## config.mk

```make
export PLATFORM = asap7
export DESIGN_NAME = mesh_input_sequencer
export DESIGN_NICKNAME = d
export VERILOG_FILES = /design/src/rtl/mesh_input_sequencer_pkg.sv /design/src/rtl/seq_drain_counter.sv /design/src/rtl/mesh_input_sequencer.sv
export SDC_FILE = /design/constraint.sdc
export NUM_CORES = 1
export LEC_CHECK = 0
export ABC_AREA = 0
export CAP_MARGIN = 10
export CORE_MARGIN = 2
export CORE_UTILIZATION = 38
export CORNER = BC
export CTS_BUF_LIST = BUFx16f_ASAP7_75t_R
export DETAILED_ROUTE_END_ITERATION = 6
export DONT_BUFFER_PORTS = 1
export PLACE_DENSITY_LB_ADDON = 0.25
export SLEW_MARGIN = 20
export SYNTH_ARGS = -nofsm -noshare
export SYNTH_HDL_FRONTEND = slang
export SYNTH_HIERARCHICAL = 1
export SYNTH_MINIMUM_KEEP_SIZE = 0
export SYNTH_SLANG_ARGS = --single-unit
```

## constraint.sdc

```tcl
# times in ps, capacitances in fF
create_clock -name clk -period 270 [get_ports clk]
set_input_delay 40.5 -clock clk [delete_from_list [all_inputs] [get_ports clk]]
set_output_delay 40.5 -clock clk [all_outputs]
set_load 10 [all_outputs]
```

## src/rtl/mesh_input_sequencer_pkg.sv

```systemverilog
// Shared types and default sizes for the mesh input sequencer.
package mesh_input_sequencer_pkg;

    typedef enum logic [1:0] {
        FILL  = 2'd0,
        LOAD  = 2'd1,
        DRAIN = 2'd2
    } seq_state_e;

    localparam int DEF_WORD_W = 32;
    localparam int DEF_LANES  = 4;
    localparam int VEC_CNT_W  = 16;

endpackage

```

## src/rtl/seq_drain_counter.sv

```systemverilog
// Loadable down-counter; zero_o flags that the count is zero after the coming edge.
module seq_drain_counter #(
    parameter int CNT_W = 3
) (
    input  logic             clk,
    input  logic             rst_n,
    input  logic             load_i,
    input  logic [CNT_W-1:0] value_i,
    input  logic             dec_i,
    output logic             zero_o
);

    logic [CNT_W-1:0] count_q;
    logic [CNT_W-1:0] count_d;

    always_comb begin
        count_d = count_q;
        if (load_i) begin
            count_d = value_i;
        end else if (dec_i && (count_q != '0)) begin
            count_d = count_q - CNT_W'(1);
        end
    end

    assign zero_o = (count_d == '0);

    always_ff @(posedge clk or negedge rst_n) begin
        if (!rst_n) begin
            count_q <= '0;
        end else begin
            count_q <= count_d;
        end
    end

endmodule

```

## src/rtl/mesh_input_sequencer.sv

```systemverilog
// Packs upstream words into skewed systolic vectors: FILL lanes, one-cycle LOAD strobe,
// then DRAIN for row_idx+LANES cycles before accepting the next vector.
module mesh_input_sequencer
    import mesh_input_sequencer_pkg::*;
#(
    parameter int WORD_W = DEF_WORD_W,
    parameter int LANES  = DEF_LANES,
    parameter int ROWS   = 4
) (
    input  logic                      clk,
    input  logic                      reset,
    input  logic                      in_valid,
    output logic                      in_ready,
    input  logic [WORD_W-1:0]         in_data,
    input  logic                      in_last,
    output logic [LANES*WORD_W-1:0]   systolic_inputs,
    output logic [LANES-1:0]          delay_row,
    output logic                      load,
    output logic                      systolic,
    output logic                      busy,
    output logic [VEC_CNT_W-1:0]      vec_count
);

    localparam int PTR_W = $clog2(LANES);
    localparam int CNT_W = PTR_W + 1;

    seq_state_e             state_q, state_d;
    logic                   run_q;
    logic [PTR_W-1:0]       wr_ptr_q, wr_ptr_d;
    logic [PTR_W-1:0]       row_q, row_d;
    logic                   last_q, last_d;
    logic [LANES-1:0]       delay_row_q, delay_row_d;
    logic [VEC_CNT_W-1:0]   vec_count_q, vec_count_d;

    logic                   accept;
    logic                   complete;
    logic [LANES-1:0]       lane_sel;
    logic [WORD_W-1:0]      fill_q [LANES];
    logic [WORD_W-1:0]      vec_q  [LANES];

    logic                   cnt_load;
    logic                   cnt_dec;
    logic [CNT_W-1:0]       cnt_value;
    logic                   cnt_zero;

    // run_q holds in_ready and systolic low until the first edge after reset release.
    assign in_ready = run_q && (state_q == FILL);
    assign accept   = in_ready && in_valid;
    assign complete = accept && (in_last || (wr_ptr_q == PTR_W'(LANES - 1)));

    generate
        for (genvar gi = 0; gi < LANES; gi++) begin : g_lane
            assign lane_sel[gi] = accept && (wr_ptr_q == PTR_W'(LANES - 1 - gi));
            assign systolic_inputs[gi*WORD_W +: WORD_W] = vec_q[gi];

            // The fill buffer is cleared as it is handed off, so the next FILL starts from zero.
            always_ff @(posedge clk or negedge reset) begin
                if (!reset) begin
                    fill_q[gi] <= '0;
                    vec_q[gi]  <= '0;
                end else if (complete) begin
                    fill_q[gi] <= '0;
                    vec_q[gi]  <= lane_sel[gi] ? in_data : fill_q[gi];
                end else if (lane_sel[gi]) begin
                    fill_q[gi] <= in_data;
                end
            end
        end
    endgenerate

    always_comb begin
        state_d     = state_q;
        wr_ptr_d    = wr_ptr_q;
        row_d       = row_q;
        last_d      = last_q;
        delay_row_d = delay_row_q;
        vec_count_d = vec_count_q;
        cnt_load    = 1'b0;
        cnt_dec     = 1'b0;
        cnt_value   = CNT_W'(row_q) + CNT_W'(LANES);
        case (state_q)
            FILL: begin
                if (accept) begin
                    wr_ptr_d = wr_ptr_q + PTR_W'(1);
                end
                if (complete) begin
                    state_d     = LOAD;
                    wr_ptr_d    = '0;
                    last_d      = in_last;
                    delay_row_d = LANES'(1) << row_q;
                    vec_count_d = vec_count_q + VEC_CNT_W'(1);
                end
            end
            LOAD: begin
                state_d  = DRAIN;
                cnt_load = 1'b1;
                if (last_q || (row_q == PTR_W'(ROWS - 1))) begin
                    row_d = '0;
                end else begin
                    row_d = row_q + PTR_W'(1);
                end
            end
            DRAIN: begin
                cnt_dec = 1'b1;
                if (cnt_zero) begin
                    state_d = FILL;
                end
            end
            default: state_d = FILL;
        endcase
    end

    always_ff @(posedge clk or negedge reset) begin
        if (!reset) begin
            state_q     <= FILL;
            run_q       <= 1'b0;
            wr_ptr_q    <= '0;
            row_q       <= '0;
            last_q      <= 1'b0;
            delay_row_q <= '0;
            vec_count_q <= '0;
        end else begin
            state_q     <= state_d;
            run_q       <= 1'b1;
            wr_ptr_q    <= wr_ptr_d;
            row_q       <= row_d;
            last_q      <= last_d;
            delay_row_q <= delay_row_d;
            vec_count_q <= vec_count_d;
        end
    end

    seq_drain_counter #(
        .CNT_W (CNT_W)
    ) u_drain (
        .clk     (clk),
        .rst_n   (reset),
        .load_i  (cnt_load),
        .value_i (cnt_value),
        .dec_i   (cnt_dec),
        .zero_o  (cnt_zero)
    );

    assign load      = (state_q == LOAD);
    assign busy      = (state_q != FILL);
    assign systolic  = run_q;
    assign delay_row = delay_row_q;
    assign vec_count = vec_count_q;

endmodule

```

==> out/metrics.cfg, run 1 <==
[power_and_ir_drop]
p_leak_nw=94.52
p_per_area_mw_per_mm2=34600
ir_worst_vdd_uv=13900

[clock_network]
tritoncts=built
clk_pin_slew_ps=16
cts.path.max_buffers=3
cts-root-buf=BUFx16f
numCtsBuffers=17
ctsHtreeMaxLevel=1
clk-insertion-delay-late_ps=58
cts_sinks=287
ctsResizeCount=0

[floorplan]
die-area_um2=683.0
die_h_um=26.14
rows=81
start_util_pct=38.64
pin_count=188
die-width_um=26.14
design.core.area_um2=481.8

[finish]
nNetsFinal=1480
n_antenna_cell=0
fin_cells=1616
drive_above_1_share_pct=34.11
syn2layout_area_growth_pct=12.88

[synth]
synthCells=1140
synth.cell_area_um2=186.2
async_reset_ff_share_pct=100.0
synth_comb_area_leader=compound AO/OA/AOI/OAI gates
synth-seq-area-share_pct=58.43
synth_cell_types=35
ys_ff_latch=287
synth-simple-area-share_pct=10.34
yosys.area_share.adder_pct=0
synth_xor_xnor_area_share_pct=1.237
ys_warn_count=33
avgSynthCellArea_um2=0.1633
synth_flop_cell=DFFASRHQNx1
synth_compound_area_share_pct=22.03

[global_route]
grt_pass1_vias=10360
grt_max_degree=67
grt_use_total_pct=7.236
grt_overflow_total=0
grt_pass1_wl_mm=6.298

[setup_path]
critPathLaunchType=flip-flop
critPathLaunch=wr_ptr_q[0]
worstPathCellList=INVx1 -> AO21x2 -> NAND2x2 -> INVx3 -> BUFx6f -> OA211x2 -> AO21x2
crit_path_frequent_cell=AO21x2
arrival_ps=311
end_kind=flip-flop
slowest_delay_ps=55
required_ps=319
cp_slowest_cell=DFFASRHQNx1
crit_type=reg -> reg
cp_max_fo=37
r2r_start=wr_ptr_q[0]

[placed_design]
dpl.hpwl_mm=2.701
placedCellCount=1542
place.gp.congestion=0.5426
port_buffers=0

[sta]
tightest_slew_ps=140.6
finalCritPeriodShare_pct=97.27
drv_slew=0
tns_ps=0
fmax_mhz=3808
slew_headroom_pct=56.05
skew_ps=7.685
finalSetupViolCount=0
rsz0062_at_grt=no
fin_crit_ps=262.6
hold_viol=0

[route]
firstDrtPassIters=4
drcViolationCount=0
vias=12160
drtIter0Drc=366
wl_per_cell_um=2.625
vias_per_cell=7.522
wirelength_mm=4.242
postRouteAntennaNets=0

[status]
status=complete, no violations

[run]
drv_cap=0

[min_path]
hold_class=in -> reg
holdCritStartpoint=in_data[15]

Yosys cell counts, types with 2 or more instances:
cell | n | share of area (%)
AND2x2 | 41 | 1.9
AND3x1 | 7 | 0.33
AO21x1 | 46 | 2.2
AO21x2 | 92 | 5.0
AO22x1 | 2 | 0.14
AOI21x1 | 2 | 0.13
BUFx12f | 2 | 0.28
BUFx2 | 57 | 2.2
BUFx3 | 11 | 0.52
BUFx4f | 3 | 0.19
BUFx6f | 10 | 0.78
DFFASRHQNx1 | 287 | 58
INVx1 | 162 | 3.8
INVx3 | 2 | 0.078
NAND2x1 | 136 | 6.4
NOR2x1 | 4 | 0.19
OA211x2 | 221 | 14
OA21x2 | 6 | 0.33
OAI21x1 | 3 | 0.19
OR2x2 | 3 | 0.14
OR3x1 | 7 | 0.33
OR4x1 | 5 | 0.27
OR4x2 | 2 | 0.13
OR5x1 | 5 | 0.31
TIEHIx1 | 2 | 0.047
XNOR2x1 | 4 | 0.38
XNOR2x2 | 10 | 0.86
critical path, delay by kind of cell (launching register included):
family                 cells  cell delay (ps)
flip-flops                 1               55
buffers and inverters      3               67
AO/OA/AOI/OAI              3               88
AND/OR/NAND/NOR            1               13
area by class of cell:
type,count,area (um2)
Clock inverter,12,1.079
Fill cell,2315,271.7
Sequential cell,287,108.8
Multi-Input combinational cell,603,62.62
Tap cell,162,4.724
Clock buffer,17,5.453
Tie cell,290,12.68
Timing Repair Buffer,80,7.523
Inverter,165,7.290
cells by family (layout without fill, tap and decap cells):
family / Yosys count / after routing
and+or+nand+nor: 215 / 215
DFF: 287 / 287
other: 2 / 290
AOI/OAI and AO/OA: 374 / 374
buffers and inverters: 248 / 274
xor gates and xnor gates: 14 / 14
flip-flops by register name (all words and copies together), names as in the netlist:
register         cells
delay_row            4
state_q              2
systolic_inputs    128
systolic             1
last_q               1
wr_ptr_q             2
row_q                2
vec_count           16
u_drain/count_q      3
fill_q             128
stage by stage:
| step | total power [mW] | utilization, % | cell area [um2] | setup slack, ps | hold WS (ps) |
|---|---|---|---|---|---|
| floorplan | 5.835 | - | 198.8 | 47.88 | 23.60 |
| detailed placement | 6.109 | 41.58 | 200.3 | 23.64 | 38.13 |
| CTS | 7.324 | 43.57 | 209.9 | 11.12 | 0.02170 |
| global route | 7.498 | 43.62 | 210.2 | 2.521 | 1.470 |
| global placement | 6.096 | 41.58 | 200.3 | 25.71 | 38.49 |
| finish | 7.272 | 43.62 | 210.2 | 7.367 | 4.138 |
report_power, final:
part           internal (mW)  leakage, nW  total [mW]  switching [mW]
combinational           1.09         56.9        3.35            2.26
sequential              2.45         31.4        2.74           0.284
clock                  0.597         6.17        1.19           0.589
placed cells by master (no fill, tap or decap), types with 14 or more instances in the layout:
cell type / netlist / routed
AND2x2: 41 / 41
AO21x1: 46 / 46
AO21x2: 92 / 92
BUFx16f: 0 / 17
BUFx2: 57 / 44
BUFx3: 11 / 21
BUFx6f: 10 / 14
DFFASRHQNx1: 287 / 287
INVx1: 162 / 163
NAND2x1: 136 / 136
OA211x2: 221 / 221
TIEHIx1: 2 / 290
metal layers:
metal / vias to the layer above / wire length, um / global-route usage (%)
M7: - / 0 / 0
M6: 0 / 0 / 0
M5: 0 / 163 / 1.420
M4: 147 / 533 / 3.363
M3: 814 / 2016 / 14.40
M2: 7054 / 1530 / 16.35
M1: 4140 / - / -
worst paths after layout:
check | to | slack (ps) | cells after the start
min in group asynchronous | fill_q[90] | 16 | 3
max in group asynchronous | fill_q[65] | 160 | 4
max reg2reg | systolic_inputs[66] | 7 | 7
min | systolic_inputs[111] | 4 | 2
max | systolic_inputs[66] | 7 | 7
min reg2reg | delay_row[3] | 38 | 1
repair_timing:
item | 4_1_cts | 5_1_grt
hold buffers | 42 | 2
setup buffers | 0 | 1
setup endpoints to repair | 0 | 7
endpoints found under the hold margin | 167 | 2
Power figures use the tool's default switching activity.
==> run 2: changes to the inputs <==
--- a/config.mk
+++ b/config.mk
@@ -17,6 +17,4 @@
 export SLEW_MARGIN = 20
 export SYNTH_ARGS = -nofsm -noshare
 export SYNTH_HDL_FRONTEND = slang
-export SYNTH_HIERARCHICAL = 1
-export SYNTH_MINIMUM_KEEP_SIZE = 0
 export SYNTH_SLANG_ARGS = --single-unit
==> out/metrics.cfg, run 2 <==
[setup_path]
path_buf_inv=2
arrival_ps=311
required_ps=311
cp_slowest_cell=DFFASRHQNx1
crit_type=reg -> reg
worstPathCellList=INVx1 -> OR5x2 -> BUFx24 -> NAND2x1 -> OA211x2 -> AO21x2
end_kind=flip-flop
slowest_delay_ps=51
crit_family=simple AND/OR/NAND/NOR gates
cp_max_fo=59
critPathLaunchType=flip-flop

[route]
postRouteAntennaNets=0
wl_per_cell_um=2.521
firstDrtPassIters=4
drtIter0Drc=361
vias_per_cell=7.362
wirelength_mm=4.061
drcViolationCount=0
vias=11860

[status]
violations=setup timing
status=finished with violations

[global_route]
grt_pass1_vias=10210
grt_overflow_total=0
grt_pass1_wl_mm=6.077
grt_use_total_pct=6.929
grt_max_degree=156

[finish]
layout_commonest_cell=TIEHIx1
nNetsFinal=1474
syn2layout_area_growth_pct=13.86
n_antenna_cell=0
fin_util_pct=43.83
most-common-layout-cells=288 x TIEHIx1, 287 x DFFASRHQNx1, 220 x OA211x2
fin_area_um2=211.2
num-fill-cells=2274
drive_above_1_share_pct=28.23

[floorplan]
die-area_um2=680.9
start_util_pct=38.50
pin_count=188
die-width_um=26.09
rows=81
die_h_um=26.09
design.core.area_um2=481.8

[run]
drv_cap=0

[placed_design]
dpl.hpwl_mm=2.529
place.gp.congestion=0.5524
port_buffers=0
postPlaceCellArea_um2=199.1

[sta]
hold_slack_ps=1.827
finalSetupViolCount=1
fin_crit_ps=270.6
drv_slew=0
hold_viol=0
timing.final.ws_setup_ps=-0.6432
fmax_mhz=3695
slew_headroom_pct=12.17
rsz0062_at_grt=yes
tightest_slew_ps=281.1
skew_ps=8.274
finalCritPeriodShare_pct=100.2

[power_and_ir_drop]
p_leak_nw=95.32
p_total_mw=6.378
p_per_area_mw_per_mm2=30200
ir_worst_vdd_uv=13510

[synth]
synth_top_area_cell=DFFASRHQNx1
synthCells=1129
async_reset_ff_share_pct=100.0
ys_ff_latch=287
synth.top_cell.area_share_pct=58.65
synth_flop_cell=DFFASRHQNx1
synth_common_cells=287 x DFFASRHQNx1, 220 x OA211x2, 159 x INVx1
ys_top_cells_by_area=DFFASRHQNx1 59%, OA211x2 14%, NAND2x1 6.3%
synth_cell_types=32
yosysMostFrequentCell=DFFASRHQNx1
synth-seq-area-share_pct=58.65
synth.cell_area_um2=185.5
avgSynthCellArea_um2=0.1643
ys_warn_count=1

[clock_network]
numCtsBuffers=17
cts-root-buf=BUFx16f
cts_sinks=287
ctsHtreeMaxLevel=1
tritoncts=built
cts.path.max_buffers=3
clk_pin_slew_ps=16
clk-insertion-delay-late_ps=60

[min_path]
hold_class=in -> reg

[run 2: cell count changes in the layout (fill, tap and decap cells not counted), sizes merged, moves of 2 or more]
cell / previous run / this run
CKINVDC: 1 / 3
AND2: 41 / 11
NOR2: 4 / 35
OR5: 5 / 8
TIEHI: 290 / 288
OR4: 7 / 3
AND3: 7 / 2
NAND2: 137 / 134
AO21: 138 / 135
INV: 176 / 170
BUF: 97 / 106
AND4: 2 / 0
[run 2: repair_timing]
item / 4_1_cts / 5_1_grt
endpoints found under the hold margin: 214 / 33
resized for setup: 0 / 9
hold buffers: 46 / 7
setup endpoints to repair: 0 / 39
setup buffers: 0 / 1
[run 2: kinds of logic (layout without fill, tap and decap cells)]
family          after synthesis  after routing  synth area share, %
other cells                   1            288              0.02358
flops                       287            287                58.65
compound gates              373            373                21.59
xor+xnor                     15             15                1.305
buf+inv                     246            279                8.434
simple gates                207            207                9.998
[run 2: worst paths after layout]
check / cells after the start / end / slack [ps] / start
max: 6 / systolic_inputs[43] / -0.6 / wr_ptr_q[0]
min: 2 / systolic_inputs[119] / 2 / in_data[23]
max reg2reg: 6 / systolic_inputs[43] / -0.6 / wr_ptr_q[0]
min reg2reg: 1 / delay_row[3] / 39 / delay_row[3]
max in group asynchronous: 5 / systolic_inputs[52] / 95 / reset
min in group asynchronous: 3 / fill_q[105] / 11 / reset
[run 2: layout make-up]
cell class / instances / area (um2) / share of cell area (%)
inverters: 160 / 7.305 / 3.459
well taps: 162 / 4.724 / 2.237
multi-input cells: 595 / 61.08 / 28.92
clock buffers: 17 / 5.453 / 2.582
repair buffers: 89 / 9.871 / 4.673
flip-flops and latches: 287 / 108.8 / 51.51
clock inverters: 13 / 1.385 / 0.6558
tie cells: 288 / 12.60 / 5.964
[run 2: stage by stage]
| stage | setup slack, ps | instances | TNS [ps] |
|---|---|---|---|
| 6_report | -0.6432 | 1611 | -0.6432 |
| 5_1_grt | -0.5458 | 1611 | -0.5528 |
| 4_1_cts | 14.44 | 1601 | 0 |
| 3_5_place_dp | 26.95 | 1525 | 0 |
| 3_3_place_gp | 24.08 | 1523 | 0 |
| 2_1_floorplan | 44.05 | 1416 | 0 |
[run 2: report_power, final]
group / internal (mW) / leakage, nW / total [mW] / switching (mW)
logic: 0.891 / 58.0 / 2.76 / 1.87
registers: 2.17 / 31.0 / 2.42 / 0.251
clock network: 0.601 / 6.25 / 1.20 / 0.596
[run 2: per-layer routing]
layer | vias to the layer above | wire length [um] | global-route usage, %
M6 | 0 | 0 | 0
M7 | - | 0 | 0
M3 | 724 | 1876 | 13.22
M5 | 0 | 141 | 1.414
M1 | 4119 | - | -
M2 | 6880 | 1490 | 16.11
M4 | 137 | 552 | 3.454
